## src/rtl/bank_pkg.sv

```systemverilog
// Shared definitions for the dual-port SRAM bank and its read/write masters.
package bank_pkg;

  localparam int DATA_W = 128;
  localparam int ADDR_W = 7;
  localparam int DEPTH  = 128;

  typedef enum logic [1:0] {
    IDLE,
    RUN,
    DRAIN,
    DONE
  } rd_state_t;

endpackage

```

## src/rtl/bank_rd_fifo.sv

```systemverilog
// Small synchronous FIFO holding captured bank words plus their end-of-run flag.
module bank_rd_fifo #(
  parameter int WIDTH   = 128,
  parameter int ENTRIES = 4,
  localparam int CNT_W  = $clog2(ENTRIES + 1),
  localparam int PTR_W  = (ENTRIES > 1) ? $clog2(ENTRIES) : 1
) (
  input  logic             clock,
  input  logic             reset,
  input  logic             push,
  input  logic [WIDTH-1:0] pushData,
  input  logic             pushLast,
  input  logic             pop,
  output logic [WIDTH-1:0] popData,
  output logic             popLast,
  output logic [CNT_W-1:0] count,
  output logic             empty
);

  logic [WIDTH-1:0] dataMem [ENTRIES];
  logic             lastMem [ENTRIES];
  logic [PTR_W-1:0] wrPtr;
  logic [PTR_W-1:0] rdPtr;
  logic             doPop;

  function automatic logic [PTR_W-1:0] bump(input logic [PTR_W-1:0] p);
    return (p == PTR_W'(ENTRIES - 1)) ? '0 : p + PTR_W'(1);
  endfunction

  assign empty   = (count == '0);
  assign doPop   = pop && !empty;
  assign popData = dataMem[rdPtr];
  assign popLast = lastMem[rdPtr];

  // Storage is cleared on reset so the head word reads as zero afterwards.
  always_ff @(posedge clock or posedge reset) begin
    if (reset) begin
      wrPtr <= '0;
      rdPtr <= '0;
      count <= '0;
      for (int i = 0; i < ENTRIES; i++) begin
        dataMem[i] <= '0;
        lastMem[i] <= 1'b0;
      end
    end else begin
      if (push) begin
        dataMem[wrPtr] <= pushData;
        lastMem[wrPtr] <= pushLast;
        wrPtr          <= bump(wrPtr);
      end
      if (doPop) begin
        rdPtr <= bump(rdPtr);
      end
      if (push && !doPop) begin
        count <= count + CNT_W'(1);
      end else if (!push && doPop) begin
        count <= count - CNT_W'(1);
      end
    end
  end

endmodule

```

## src/rtl/bank_stream_reader.sv

```systemverilog
// Reads a run of consecutive bank words and returns them as a valid/ready
// stream, using a credit-limited FIFO to cover SRAM latency and backpressure.
module bank_stream_reader #(
  parameter int DATA_W     = bank_pkg::DATA_W,
  parameter int ADDR_W     = bank_pkg::ADDR_W,
  parameter int DEPTH      = bank_pkg::DEPTH,
  parameter int FIFO_DEPTH = 4
) (
  input  logic              vsi_clk,
  input  logic              vsi_reset,
  input  logic              start,
  input  logic [ADDR_W-1:0] base_addr,
  input  logic [ADDR_W:0]   length,
  output logic              busy,
  output logic              done,
  output logic              vsi_outputChipSelect,
  output logic [ADDR_W-1:0] vsi_outputAddr,
  input  logic [DATA_W-1:0] vsi_outputData,
  output logic              out_valid,
  input  logic              out_ready,
  output logic [DATA_W-1:0] out_data,
  output logic              out_last
);

  import bank_pkg::*;

  localparam int CNT_W = $clog2(FIFO_DEPTH + 1);
  localparam logic [ADDR_W:0] ONE = (ADDR_W + 1)'(1);

  rd_state_t         state;
  rd_state_t         stateNext;
  logic [ADDR_W:0]   issueCnt;
  logic [ADDR_W:0]   issueCntNext;
  logic [ADDR_W:0]   beatCnt;
  logic [ADDR_W:0]   beatCntNext;
  logic [ADDR_W-1:0] addrNext;
  logic              pending;
  logic              csNext;
  logic              pop;
  logic              fifoEmpty;
  logic              headLast;
  logic [CNT_W-1:0]  fifoCount;
  logic [CNT_W:0]    countNext;
  logic [CNT_W:0]    creditUsed;

  assign out_valid = !fifoEmpty;
  assign out_last  = out_valid && headLast;
  assign pop       = out_valid && out_ready;

  // Chip-select is registered, so the issue decision is made one cycle ahead
  // using next-cycle FIFO occupancy plus the read that will then be pending.
  always_comb begin
    stateNext    = state;
    issueCntNext = issueCnt;
    beatCntNext  = pop ? beatCnt - ONE : beatCnt;
    addrNext     = vsi_outputAddr;
    unique case (state)
      IDLE: begin
        if (start) begin
          issueCntNext = length;
          beatCntNext  = length;
          addrNext     = base_addr;
          stateNext    = (length == '0) ? DONE : RUN;
        end
      end
      RUN: begin
        if (vsi_outputChipSelect) begin
          issueCntNext = issueCnt - ONE;
          addrNext     = (vsi_outputAddr == ADDR_W'(DEPTH - 1)) ? '0
                                                                : vsi_outputAddr + ADDR_W'(1);
          if (issueCnt == ONE) begin
            stateNext = DRAIN;
          end
        end
      end
      DRAIN: begin
        if (beatCntNext == '0) begin
          stateNext = DONE;
        end
      end
      DONE: begin
        stateNext = IDLE;
      end
      default: begin
        stateNext = IDLE;
      end
    endcase
    countNext  = {1'b0, fifoCount} + {{CNT_W{1'b0}}, pending} - {{CNT_W{1'b0}}, pop};
    creditUsed = countNext + {{CNT_W{1'b0}}, vsi_outputChipSelect};
    csNext     = (stateNext == RUN) && (issueCntNext != '0)
                 && (creditUsed < (CNT_W + 1)'(FIFO_DEPTH));
  end

  always_ff @(posedge vsi_clk or posedge vsi_reset) begin
    if (vsi_reset) begin
      state                <= IDLE;
      issueCnt             <= '0;
      beatCnt              <= '0;
      pending              <= 1'b0;
      vsi_outputChipSelect <= 1'b0;
      vsi_outputAddr       <= '0;
      busy                 <= 1'b0;
      done                 <= 1'b0;
    end else begin
      state                <= stateNext;
      issueCnt             <= issueCntNext;
      beatCnt              <= beatCntNext;
      pending              <= vsi_outputChipSelect;
      vsi_outputChipSelect <= csNext;
      vsi_outputAddr       <= addrNext;
      busy                 <= (stateNext != IDLE);
      done                 <= (stateNext == DONE);
    end
  end

  // A captured word is the final one once every read has been issued.
  bank_rd_fifo #(
    .WIDTH  (DATA_W),
    .ENTRIES(FIFO_DEPTH)
  ) rdFifo (
    .clock   (vsi_clk),
    .reset   (vsi_reset),
    .push    (pending),
    .pushData(vsi_outputData),
    .pushLast(issueCnt == '0),
    .pop     (pop),
    .popData (out_data),
    .popLast (headLast),
    .count   (fifoCount),
    .empty   (fifoEmpty)
  );

endmodule
```

## config.mk

```make
export PLATFORM = ihp-sg13g2
export DESIGN_NAME = bank_stream_reader
export DESIGN_NICKNAME = d
export VERILOG_FILES = /design/src/rtl/bank_pkg.sv /design/src/rtl/bank_rd_fifo.sv /design/src/rtl/bank_stream_reader.sv
export SDC_FILE = /design/constraint.sdc
export NUM_CORES = 1
export LEC_CHECK = 0
export ABC_AREA = 1
export BUFFER_PORTS_ARGS = -buffer_cell sg13g2_buf_4
export CAP_MARGIN = 20
export CORE_MARGIN = 24
export CORE_UTILIZATION = 57
export CTS_CLUSTER_SIZE = 5
export DETAILED_ROUTE_END_ITERATION = 6
export GPL_ROUTABILITY_DRIVEN = 0
export PLACE_DENSITY = 0.81
export SLEW_MARGIN = 10
export SYNTH_ARGS = -nofsm -noshare
export SYNTH_HDL_FRONTEND = slang
export SYNTH_SLANG_ARGS = --single-unit
```

## constraint.sdc

```tcl
create_clock -name vsi_clk -period 22.4 [get_ports vsi_clk]
set_input_delay 3.36 -clock vsi_clk [delete_from_list [all_inputs] [get_ports vsi_clk]]
set_output_delay 3.36 -clock vsi_clk [all_outputs]
set_load 0.03 [all_outputs]
```

* After elaboration in Yosys (flattened, before gate mapping)
Index checks and enable logic that the tools add are counted.
Widths: inputs -> output; s select.
** Storage, ports and cells
- Register bits :: 552
- Output and inout bits :: 140
- Logic and storage cells :: 99
- Input bits :: 147
** Operators by class
- Add/sub/neg operators :: 10
- Eq/ne operators :: 11
- Multiplexer cells :: 32
- Reductions and logical operators :: 21
- Magnitude comparators :: 4
- Bitwise logic cells :: 2
** Operators by type and width (number)
- $bwmux 512 :: 1
- $mux 128 :: 3
- $bmux 128 s2 :: 1
- $demux 128 s2 :: 1
- $mux 8 :: 5
- $logic_not 8->1 :: 3
- $mux 7 :: 3
- $pmux 8 s2 :: 1
- $sub 8x1->8 const B :: 2
- $mux 2 :: 7
- $pmux 7 s2 :: 1
- $eq 2x2->1 const B :: 5
- $eq 8x1->1 const B :: 1
- $logic_and 1x1->1 :: 8
- $pmux 2 s4 :: 1
- $reduce_bool 8->1 :: 1
- $add 7x1->7 const B :: 1
- $eq 7x7->1 const B :: 1
- $ge 3x3->1 const B :: 2
- $mux 3 :: 2
- $not 2->3 :: 2
- $reduce_bool 2->1 :: 3
- $add 2x1->2 const B :: 2
- $add 3x1->4 :: 1
- 16 further kinds :: 22

* Depth between registers and ports, before layout
Gate-level depths: netlist of the first run.
- Depth after elaboration :: 10
- Mapped depth :: 13
- Depth with buffers taken out :: 12

* Modules after synthesis
From an unflattened synthesis of the first run, not the netlist that was laid out.
** Unflattened totals
- Cell total of the unflattened synthesis :: 2796
- Area, all modules :: 48785.9 µm²
** Modules (own cells, without submodules)
- bank_rd_fifo :: seq. area each 25621.1 µm², area an instance 45770.6 µm², cells each 2570, times used 1
- bank_stream_reader :: seq. area each 1420.7 µm², area an instance 3015.3 µm², cells each 226, times used 1

* Worst setup path before layout of the first run
OpenSTA, ideal clock, no wires.
- Kind :: reg2out
- Start point :: register rdFifo.rdPtr[0]
- End point :: output out_data[100]
- Data arrival time :: 0.964 ns
- Path buffers :: 4
- Setup slack :: 18.076 ns
- Data required time :: 19.040 ns
- Cell stages (with the launch flop) :: 8
- Cells stage by stage :: dfrbpq_1 -> buf_1 -> inv_1 -> buf_1 -> buf_2 -> buf_1 -> nand2_1 -> a22oi_1
** Between the ends
- Longest elaborated chain between the ends :: 4
** Ends and longest elaborated chain
- start, declared :: RTL line bank_rd_fifo.sv:23 : logic [PTR_W-1:0] rdPtr;
- start signal, assigned :: RTL line bank_rd_fifo.sv:52 : rdPtr <= bump(rdPtr);
- $not 2->3 (not written as such) :: RTL line bank_rd_fifo.sv:32 : assign popData = dataMem[rdPtr];
- $bmux 128 s2 :: RTL line bank_rd_fifo.sv:32
- $mux 128 (not written as such) (2 in series) :: RTL line bank_rd_fifo.sv:32
- end, declared :: RTL line bank_stream_reader.sv:21 : output logic [DATA_W-1:0] out_data,
No other way between the ends. The select of a mux whose other input is x is not followed.

* Final worst setup path of the first run
- Start point :: register rdFifo.rdPtr[0]
- End point :: output out_data[60]
Same word-level chain as after synthesis.

==> metrics.md, run 1 <==
| Metric | Value |
|---|---|
| Status | complete, but fails checks |
| Failing checks | fanout limit |
| Crit. End Element | primary output |
| Slew Limit Headroom | 0.8239 |
| Net count after synthesis | 2947 |
| CTS tree | done |
| Number of nets with antenna violations after routing | 0 |
| Metal4 track demand over resource | 0.003019 |
| Slew Limit Fails | 0 |
| Reg power frac | 0.452 |
| Initial antenna violation count | 0 |
| Critical path class | flop to primary output |
| Clock-pin slew on the worst setup and hold paths | 0.02 ns |
| Synth cell count leaders | 824 x nand2_1, 552 x dfrbpq_1, 536 x o21ai_1 |
| Startpoint Class | flop |
| Die height | approximately 330 µm |
| Tap cells | 0 |
| Pleak | roughly 1800 nW |
| HP Class | flop to flop |
| Grt Metal3 use | 0.1757 |
| Crit-path most repeated cell | buf_1 |
| Crit-path slowest cell | buf_1 |
| Worst Path Arrival | 2.45 ns |
| Int Pwr | about 0.0034 W |
| Max-fanout violation count | 1 |
| Latest clock arrival within the worst-skew pair | between 0.3 and 0.4 ns |
| Initial drt markers | 1486 |
| H-tree Lvls | 4 |
| GR Util Metal2 | 0.3088 |
| Skew final | 0.008029 ns |
| Finished Core Util | 0.7263 |
| Core area | 0.07775 mm² |
| Clk pwr share | 0.243 |
| Boundary pin count | approximately 290 |
| DR vias/cell | ~6.6 |
| Area Growth Syn to Fin | 24.62% |
| Setup TNS | 0 ns |
| Crit-path cells | buf_1 > buf_1 > buf_1 > buf_1 > buf_1 > buf_1 > buf_1 > buf_1 > a21oi_1 > a22oi_1 > buf_4 |
| Cells after synthesis | 2800 |
| Fill cells | about 3100 |
| Yosys cell types | 28 |
| Final setup fails | 0 |
| Most common cell in the netlist | nand2_1 |
| DRC viols | 0 |
| Rows | between 70 and 80 |
| Max FO, Critical Path | 8 |
| Initial Utilization | 0.5829 |
| Detailed Routing Iterations Pass 1 | 5 |
| Die width | 330.0 µm |
| CTS-repair resized insts | 0 |
| NetSw | approximately 0.0015 W |
| Fmax | 172.2 MHz |
| Seq cells post-synth | ~550 |
| Ant diodes | 0 |
| Final-report hold violation count | 0 |
| RSZ-0062 raised after global routing | no |
| Dominant synthesized flop cell | dfrbpq_1 |
| Maximum root-to-sink buffer count | 3 |
| Fraction of layout cells with a size suffix above 1 | 0.1277 |
| Final net count | 3530 |
| Postcts setup bufs | 0 |
| Combinational power share | 0.305 |
| CP required | between 15 and 20 ns |
| Synth area leaders | dfrbpq_1 60%, nand2_1 13%, o21ai_1 11% |
| Vias | approximately 22000 |
| Sw frac | 0.3012 |
| Top-area cell type share of the netlist area | 0.5968 |
| Die ar. | roughly 0.11 mm² |
| YS warnings | 1 |
| Yosys top cell by area | dfrbpq_1 |
| Cts hold-fix bufs | 0 |
| Pwr Density | about 86 mW/mm² |
| Slew of the pin with the lowest slew margin | about 0.44 ns |
| CTS buffer count | about 130 |
| CTS root buffer | buf_16 |
| Syn Std Cell Area | ~0.045 mm² |
| GR Overflow Total | 0 |
| Most Crowded Layer GR | Metal2 |
| Max cap viols | 0 |
| Avg WL per Cell | between 20 and 30 µm |
| Max VDD drop | 2920 µV |
| Sequential element share of the synthesized area | 0.5968 |
| DPL Wire Length | approximately 74000 µm |
| Slowest stage delay, CP | approximately 0.23 ns |
| Clock sinks | 552 |
| Port Buffer Count | between 200 and 300 |
| Period utilization | 0.2592 |
| Post-Syn Area per Cell | about 16 µm² |
| First-pass GRT wire length | approximately 160000 µm |
| Routed WL | about 100000 µm |
| Min Clock Period, post-route | around 5.8 ns |
| Pin count of the biggest net entering global routing | 17 |
| Total global routing track utilization | 0.1184 |
| Vias in the first global route | ~23000 |
[path summary, 6_finish.rpt]
kind | slack (ns) | start | depth (start not counted) | end
max in group asynchronous | 17.18 | vsi_reset | 11 | rdFifo.dataMem[344]
min in group asynchronous | 3.28 | vsi_reset | 2 | rdFifo.dataMem[470]
setup / recovery | 16.59 | rdFifo.rdPtr[0] | 11 | out_data[60]
hold reg to reg | 0.29 | rdFifo.dataMem[243] | 2 | rdFifo.dataMem[243]
hold / removal | 0.29 | rdFifo.dataMem[243] | 2 | rdFifo.dataMem[243]
setup reg to reg | 20.18 | pending | 9 | rdFifo.dataMem[175]
[power by group through the flow]
stage | combinational [W] | clock [W] | sequential [W]
floorplan | 0.000885 | 0 | 0.00219
global placement | 0.00140 | 0 | 0.00218
detailed placement | 0.00145 | 0 | 0.00219
CTS | 0.00148 | 0.00118 | 0.00219
global route | 0.00162 | 0.00122 | 0.00222
finish | 0.00147 | 0.00118 | 0.00219
[per-stage QoR]
step                      cell area [µm²]  hold slack (ns)  instances  setup slack, ns  power, W
after floorplan                     45320           0.2657       2800            9.567  0.003071
after global placement              50600           0.2773       3253            16.96  0.003576
after detailed placement            50600           0.2808       3253            16.87  0.003636
after CTS                           56470           0.2887       3383            16.56  0.004842
after global routing                56470           0.2980       3383            16.31  0.005061
final                               56470           0.2860       3383            16.59  0.004842
[cell type report]
| class | instances | area (µm²) | area share |
|---|---|---|---|
| sequential | 552 | 27040 | 0.4789 |
| clock buffer | 130 | 5875 | 0.1040 |
| inverter | 178 | 974.3 | 0.01725 |
| timing repair buffer | 671 | 6946 | 0.1230 |
| multi-input combinational | 1852 | 15630 | 0.2769 |
[worst max-delay path: cells and delay by family, from the launching register on]
family | cells | cell delay, ns
AO/OA/AOI/OAI | 2 | 0.21
buffers and inverters | 9 | 1.72
flip-flops | 1 | 0.18
[sequential cells by signal, indices dropped and copies added, names as in the netlist]
| name | cells |
|---|---|
| busy | 1 |
| beatCnt | 8 |
| rdFifo.wrPtr | 2 |
| done | 1 |
| pending | 1 |
| issueCnt | 8 |
| rdFifo.lastMem | 4 |
| rdFifo.count | 3 |
| vsi_outputChipSelect | 1 |
| rdFifo.dataMem | 512 |
| rdFifo.rdPtr | 2 |
| vsi_outputAddr | 7 |
| state | 2 |
[cell usage in the layout (no fill, tap or decap), drive strengths merged]
master and count:
nand4 4, a21o 1, nor2 25, buf 801, dfrbpq 552, a21oi 275
nor2b 6, xnor2 9, inv 178, o21ai 536, nand3 8, nor3 6
and2 2, nand2 830, nor4 3, nand2b 7, xor2 1, nand3b 2
a22oi 137
[kinds of logic (layout without fill, tap and decap cells)]
| family | after synthesis | in the layout | share of synthesized area |
|---|---|---|---|
| AOI/OAI and AO/OA | 949 | 949 | 0.1956 |
| and+or+nand+nor | 893 | 893 | 0.1462 |
| DFF | 552 | 552 | 0.5968 |
| buffers and inverters | 396 | 979 | 0.05826 |
| xor gates and xnor gates | 10 | 10 | 0.003203 |
[per-layer routing]
| metal | share of wire | wire [µm] | vias up |
|---|---|---|---|
| Metal5 | 0.00030 | 30 | - |
| Metal4 | 0.046 | 4602 | 3 |
| Metal3 | 0.42 | 41760 | 805 |
| Metal2 | 0.54 | 53410 | 10640 |
| Metal1 | - | - | 10960 |
No activity file was read; power rests on OpenSTA's default activity.
==> run 2: changes to the inputs <==
--- a/config.mk
+++ b/config.mk
@@ -5,15 +5,15 @@
 export SDC_FILE = /design/constraint.sdc
 export NUM_CORES = 1
 export LEC_CHECK = 0
-export ABC_AREA = 1
+export ABC_AREA = 0
 export BUFFER_PORTS_ARGS = -buffer_cell sg13g2_buf_4
 export CAP_MARGIN = 20
 export CORE_MARGIN = 24
-export CORE_UTILIZATION = 57
+export CORE_UTILIZATION = 52
 export CTS_CLUSTER_SIZE = 5
 export DETAILED_ROUTE_END_ITERATION = 6
 export GPL_ROUTABILITY_DRIVEN = 0
-export PLACE_DENSITY = 0.81
+export PLACE_DENSITY = 0.78
 export SLEW_MARGIN = 10
 export SYNTH_ARGS = -nofsm -noshare
 export SYNTH_HDL_FRONTEND = slang
==> constraint.sdc (replaced) <==
create_clock -name vsi_clk -period 4.8 [get_ports vsi_clk]
set_input_delay 0.72 -clock vsi_clk [delete_from_list [all_inputs] [get_ports vsi_clk]]
set_output_delay 0.72 -clock vsi_clk [all_outputs]
set_load 0.03 [all_outputs]
==> metrics.md, run 2 <==
| Metric | Value |
|---|---|
| Final worst slack | 2.009 ns |
| Max FO, Critical Path | 7 |
| Cts hold-fix bufs | 0 |
| Skew final | between 0.015 and 0.02 ns |
| Most common cell in the netlist | dfrbpq_1 |
| Startpoint Class | flop |
| Top-area cell type share of the netlist area | 0.6013 |
| Die ar. | approximately 0.12 mm² |
| CTS-repair resized insts | 0 |
| Pin count of the biggest net entering global routing | 17 |
| Failing checks | fanout limit |
| Clock sinks | 552 |
| Placed insts | ~1900 |
| Slew of the pin with the lowest slew margin | around 0.5 ns |
| Die width | ~340 µm |
| Final setup fails | 0 |
| First-pass GRT wire length | around 130000 µm |
| Sequential element share of the synthesized area | 0.6013 |
| Fraction of layout cells with a size suffix above 1 | 0.2182 |
| GR Overflow Total | 0 |
| Setup TNS | 0 ns |
| Synth cell count leaders | 552 x dfrbpq_1, 514 x mux2_1, 129 x mux4_1 |
| CP required | between 4 and 5 ns |
| Max VDD drop | 5991 µV |
| Postcts setup bufs | 0 |
| Fill cells | between 3000 and 4000 |
| Critical path class | flop to primary output |
| HP Class | flop to flop |
| Yosys cell types | between 40 and 50 |
| Top Registers | rdFifo.dataMem (512), beatCnt (8), issueCnt (8) |
| Slew Limit Fails | 0 |
| Most flop-heavy register | rdFifo.dataMem |
| CTS root buffer | buf_16 |
| Post-Syn Area per Cell | between 20 and 30 µm² |
| Final net count | about 2200 |
| Seq cells post-synth | ~550 |
| Most frequent cells in the layout | 552 x dfrbpq_1, 514 x mux2_1, 286 x buf_4 |
| Routed WL | 83580 µm |
| GR Util Metal2 | 0.2301 |
| Max-fanout violation count | 1 |
| CTS buffer count | approximately 130 |
| Clock-pin slew on the worst setup and hold paths | roughly 0.02 ns |
| Power Total | between 0.02 and 0.025 W |
| YS warnings | 1 |
| DRC viols | 0 |
| Grt Metal3 use | 0.1497 |
| Max cap viols | 0 |
| Fmax | between 300 and 400 MHz |
| Vias in the first global route | between 15000 and 20000 |
| H-tree Lvls | 4 |
| CTS tree | done |
| Pleak | roughly 2500 nW |
| Slew Limit Headroom | 0.7998 |
| Detailed Routing Iterations Pass 1 | 4 |
| Fin cells | between 2000 and 2500 |
| Dominant synthesized flop cell | dfrbpq_1 |
| Vias | approximately 14000 |
| Most Crowded Layer GR | Metal2 |
| Yosys top cell by area | dfrbpq_1 |
| Initial antenna violation count | 0 |
| Core area | about 0.086 mm² |
| Total global routing track utilization | 0.09300 |
| Latest clock arrival within the worst-skew pair | around 0.35 ns |
| Number of nets with antenna violations after routing | 0 |
| Worst slack, placed | 2.280 ns |
| Max FFs per register | slightly above 500 |
| Avg WL per Cell | between 40 and 50 µm |
| Rows | 77 |
| Final-report hold violation count | 0 |
| Period utilization | 0.5814 |
| Crit. End Element | primary output |
| Tap cells | 0 |
| Min Clock Period, post-route | approximately 2.8 ns |
| Syn Std Cell Area | 0.04497 mm² |
| Metal4 track demand over resource | 0.00003621 |
| Synth area leaders | dfrbpq_1 60%, mux2_1 21%, mux4_1 11% |
| Maximum root-to-sink buffer count | 3 |
| Cells after synthesis | between 1500 and 2000 |
| DPL Wire Length | 61770 µm |
| Area Growth Syn to Fin | 22.25% |
| Net count after synthesis | 1671 |
| Multi-input gate area | around 0.016 mm² |
| Commonest non-fill, non-tap cell in the layout | dfrbpq_1 |
| Port Buffer Count | 286 |
| DR vias/cell | 7.091 |
| Ant diodes | 0 |
| Initial drt markers | just over 700 |
| Boundary pin count | ~290 |
| RSZ-0062 raised after global routing | no |
| Worst Path Arrival | just over 2 ns |
| Register area | approximately 0.027 mm² |
| Pwr Density | ~410 mW/mm² |
| Initial Utilization | 0.5260 |
| Die height | 342.1 µm |
| Status | complete, but fails checks |
## run 2: cell types whose count changed after synthesis, moves of 160 or more
cell / previous run / this run
a21oi_1: 274 / 17
buf_1: 194 / 30
inv_1: 175 / 15
mux2_1: 0 / 514
nand2_1: 824 / 21
o21ai_1: 536 / 34
## run 2: through the flow
stage,utilization,cell area [µm²],hold WS [ns]
global placement,0.5743,49100,0.2716
floorplan,-,44980,0.2622
finish,0.6430,54980,0.2894
detailed placement,0.5743,49100,0.2817
global route,0.6430,54980,0.3061
CTS,0.6430,54980,0.2877
## run 2: kinds of logic (layout without fill, tap and decap cells)
kind of cell	Yosys count	count (layout)	share of synthesized area
compound gates	69	69	0.01524
mux	643	643	0.3167
buf+inv	140	655	0.03873
xor+xnor	12	12	0.003873
simple gates	108	108	0.02421
flops	552	552	0.6013
## run 2: layout make-up
type	instances	share of cell area
timing repair buffer	508	0.1049
clock buffer	130	0.1069
sequential	552	0.4919
multi-input combinational	832	0.2945
inverter	17	0.001914
## run 2: report_power, final
| group | switching [W] | internal, W |
|---|---|---|
| sequential | 0.000872 | 0.00940 |
| combinational | 0.00311 | 0.00392 |
| clock | 0.00159 | 0.00390 |
| total | 0.00557 | 0.0172 |
## run 2: path summary, 6_finish.rpt
| check | startpoint | to | slack (ns) | cells past startpoint |
|---|---|---|---|---|
| min in group asynchronous | vsi_reset | rdFifo.dataMem[158] | 0.63 | 2 |
| max in group asynchronous | vsi_reset | rdFifo.dataMem[97] | 2.84 | 8 |
| min reg2reg | rdFifo.lastMem[2] | rdFifo.lastMem[2] | 0.29 | 2 |
| min | rdFifo.lastMem[2] | rdFifo.lastMem[2] | 0.29 | 2 |
| max reg2reg | pending | rdFifo.dataMem[33] | 2.59 | 7 |
| max | rdFifo.rdPtr[1] | out_data[65] | 2.01 | 5 |
## run 2: critical path: stages, from the launching register on
cell	delay, ns
dfrbpq_1	0.31
buf_1	0.28
buf_1	0.33
buf_1	0.36
mux4_1	0.33
buf_4	0.11
## run 2: routing by layer
| metal | part of all wire | wire length (µm) |
|---|---|---|
| Metal2 | 0.55 | 45580 |
| Metal3 | 0.45 | 37260 |
| Metal4 | 0.0088 | 738 |
| Metal5 | 0 | 0 |
==> run 3: changes to the inputs <==
--- a/config.mk
+++ b/config.mk
@@ -5,15 +5,15 @@
 export SDC_FILE = /design/constraint.sdc
 export NUM_CORES = 1
 export LEC_CHECK = 0
-export ABC_AREA = 0
+export ABC_AREA = 1
 export BUFFER_PORTS_ARGS = -buffer_cell sg13g2_buf_4
 export CAP_MARGIN = 20
 export CORE_MARGIN = 24
-export CORE_UTILIZATION = 52
+export CORE_UTILIZATION = 57
 export CTS_CLUSTER_SIZE = 5
 export DETAILED_ROUTE_END_ITERATION = 6
 export GPL_ROUTABILITY_DRIVEN = 0
-export PLACE_DENSITY = 0.78
+export PLACE_DENSITY = 0.81
 export SLEW_MARGIN = 10
 export SYNTH_ARGS = -nofsm -noshare
 export SYNTH_HDL_FRONTEND = slang
==> constraint.sdc (replaced) <==
create_clock -name vsi_clk -period 2.9 [get_ports vsi_clk]
set_input_delay 0.435 -clock vsi_clk [delete_from_list [all_inputs] [get_ports vsi_clk]]
set_output_delay 0.435 -clock vsi_clk [all_outputs]
set_load 0.03 [all_outputs]
==> metrics.md, run 3 (synthesized netlist as in run 1, its figures left out) <==
| Metric | Value |
|---|---|
| DPL Wire Length | between 70000 and 80000 µm |
| Slew of the pin with the lowest slew margin | 0.5239 ns |
| CTS-repair resized insts | 0 |
| DR vias/cell | 6.651 |
| Final net count | between 3000 and 4000 |
| Failing checks | fanout limit |
| Skew final | between 0.006 and 0.007 ns |
| Vias | roughly 23000 |
| HP Class | primary input to flop |
| Sw frac | 0.3019 |
| Maximum root-to-sink buffer count | 3 |
| Commonest non-fill, non-tap cell in the layout | nand2_1 |
| Pin count of the biggest net entering global routing | 17 |
| Initial drt markers | 1501 |
| Worst Path Arrival | 1.99 ns |
| Detailed Routing Iterations Pass 1 | 5 |
| Initial Utilization | 0.5829 |
| H-tree Lvls | 4 |
| Fraction of layout cells with a size suffix above 1 | 0.1324 |
| Reg2reg setup slack | approximately 1.2 ns |
| Fmax | ~410 MHz |
| Worst r2r src | pending |
| Min Clock Period, post-route | between 2 and 2.5 ns |
| Core area | 0.07775 mm² |
| Critical path class | flop to primary output |
| Most flop-heavy register | rdFifo.dataMem |
| Pwr Density | between 600 and 700 mW/mm² |
| Die width | roughly 330 µm |
| Min-delay src | base_addr[5] |
| Total global routing track utilization | 0.1206 |
| Max VDD drop | around 19000 µV |
| Clock sinks | ~550 |
| RSZ-0062 raised after global routing | no |
| Final setup fails | 0 |
| Max-fanout violation count | 1 |
| Max FO, Critical Path | 8 |
| Crit. Startpoint | rdFifo.rdPtr[0] |
| Routed WL | roughly 100000 µm |
| Final-report hold violation count | 0 |
| DRC viols | 0 |
| Setup TNS | 0 ns |
| Startpoint Class | flop |
| Reg power frac | 0.450 |
| Placed insts | ~3300 |
| Initial antenna violation count | 0 |
| Boundary pin count | between 200 and 300 |
| Hold Slack | 0.2829 ns |
| CTS root buffer | buf_16 |
| Status | complete, but fails checks |
| Pleak | around 1800 nW |
| Fin cells | about 3400 |
| Period utilization | 0.8353 |
| Area Growth Syn to Fin | 25.16% |
| Vias in the first global route | between 20000 and 25000 |
| Int Pwr | about 0.026 W |
| Top Registers | rdFifo.dataMem (512), beatCnt (8), issueCnt (8) |
| Slew Limit Fails | 0 |
| Postcts setup bufs | 0 |
| Cts hold-fix bufs | 0 |
| Metal4 Wirelength | ~5300 µm |
| Avg WL per Cell | roughly 30 µm |
| First-pass GRT wire length | roughly 160000 µm |
| Rows | between 70 and 80 |
| Clock-pin slew on the worst setup and hold paths | about 0.020 ns |
| CP required | roughly 2.5 ns |
| Most frequent cells in the layout | 824 x nand2_1, 552 x dfrbpq_1, 536 x o21ai_1 |
| Ant diodes | 0 |
| Max FFs per register | just over 500 |
| Crit. End Element | primary output |
| Wire length on Metal2 | 54210 µm |
| Power Total | around 0.038 W |
| Port Buffer Count | between 200 and 300 |
| Max cap viols | 0 |
| Metal3 WL post-DR | approximately 43000 µm |
| NetSw | between 0.01 and 0.015 W |
| Clk pwr share | 0.243 |
| Die ar. | approximately 0.11 mm² |
| Die height | 330.0 µm |
| Slew Limit Headroom | 0.7910 |
| CTS tree | done |
| Latest clock arrival within the worst-skew pair | approximately 0.33 ns |
| GR Overflow Total | 0 |
| Number of nets with antenna violations after routing | 0 |
| Tap cells | 0 |
| CTS buffer count | 128 |
| Combinational power share | 0.307 |
-- run 3: cell types whose count changed in the layout (fill, tap and decap cells not counted), moves of 13 or more --
cell,before,now
inv_1,14,174
mux4_1,129,0
a21oi_1,17,274
nand2_1,21,824
o21ai_1,34,536
buf_2,2,15
buf_1,220,391
mux2_1,514,0
a22oi_1,8,137
-- run 3: final timing paths --
kind	end	cells after the start
worst max-delay path	out_data[66]	9
worst min-delay path	vsi_outputAddr[5]	3
worst max register to register	rdFifo.dataMem[221]	6
worst min register to register	rdFifo.dataMem[459]	2
max in group asynchronous	rdFifo.dataMem[309]	6
min in group asynchronous	rdFifo.dataMem[151]	3
-- run 3: power groups by stage --
| stage | combinational [W] | clock (W) | sequential [W] |
|---|---|---|---|
| final | 0.0115 | 0.00910 | 0.0169 |
| after global routing | 0.0126 | 0.00940 | 0.0171 |
| after CTS | 0.0115 | 0.00910 | 0.0169 |
| after detailed placement | 0.0113 | 0 | 0.0169 |
| after global placement | 0.0109 | 0 | 0.0168 |
| after floorplan | 0.00683 | 0 | 0.0165 |
-- run 3: through the flow --
step	utilization	setup WS [ns]	cell area, µm²
after detailed placement	0.6539	0.8288	50840
after CTS	0.7295	0.4337	56720
after global placement	0.6539	0.8640	50840
after global routing	0.7295	0.2732	56720
final	0.7295	0.4777	56720
after floorplan	-	1.048	45330
-- run 3: critical path, stage by stage, from the launching register on --
cell	delay, ns
dfrbpq_1	0.20
buf_1	0.22
buf_1	0.17
buf_1	0.17
buf_1	0.17
buf_1	0.19
buf_1	0.20
a21oi_1	0.10
a22oi_1	0.11
buf_4	0.14
-- run 3: area by class of cell --
class,instances,area (µm²)
inverter,178,987.0
timing repair buffer,695,7178
multi-input combinational,1852,15630
sequential,552,27040
fill,3146,21030
clock buffer,130,5875
-- run 3: routing by layer --
| metal | GRT usage | part of all wire |
|---|---|---|
| Metal3 | 0.1802 | 0.42 |
| Metal2 | 0.3126 | 0.53 |
| Metal5 | 0 | 0.00040 |
| Metal4 | 0.003255 | 0.052 |
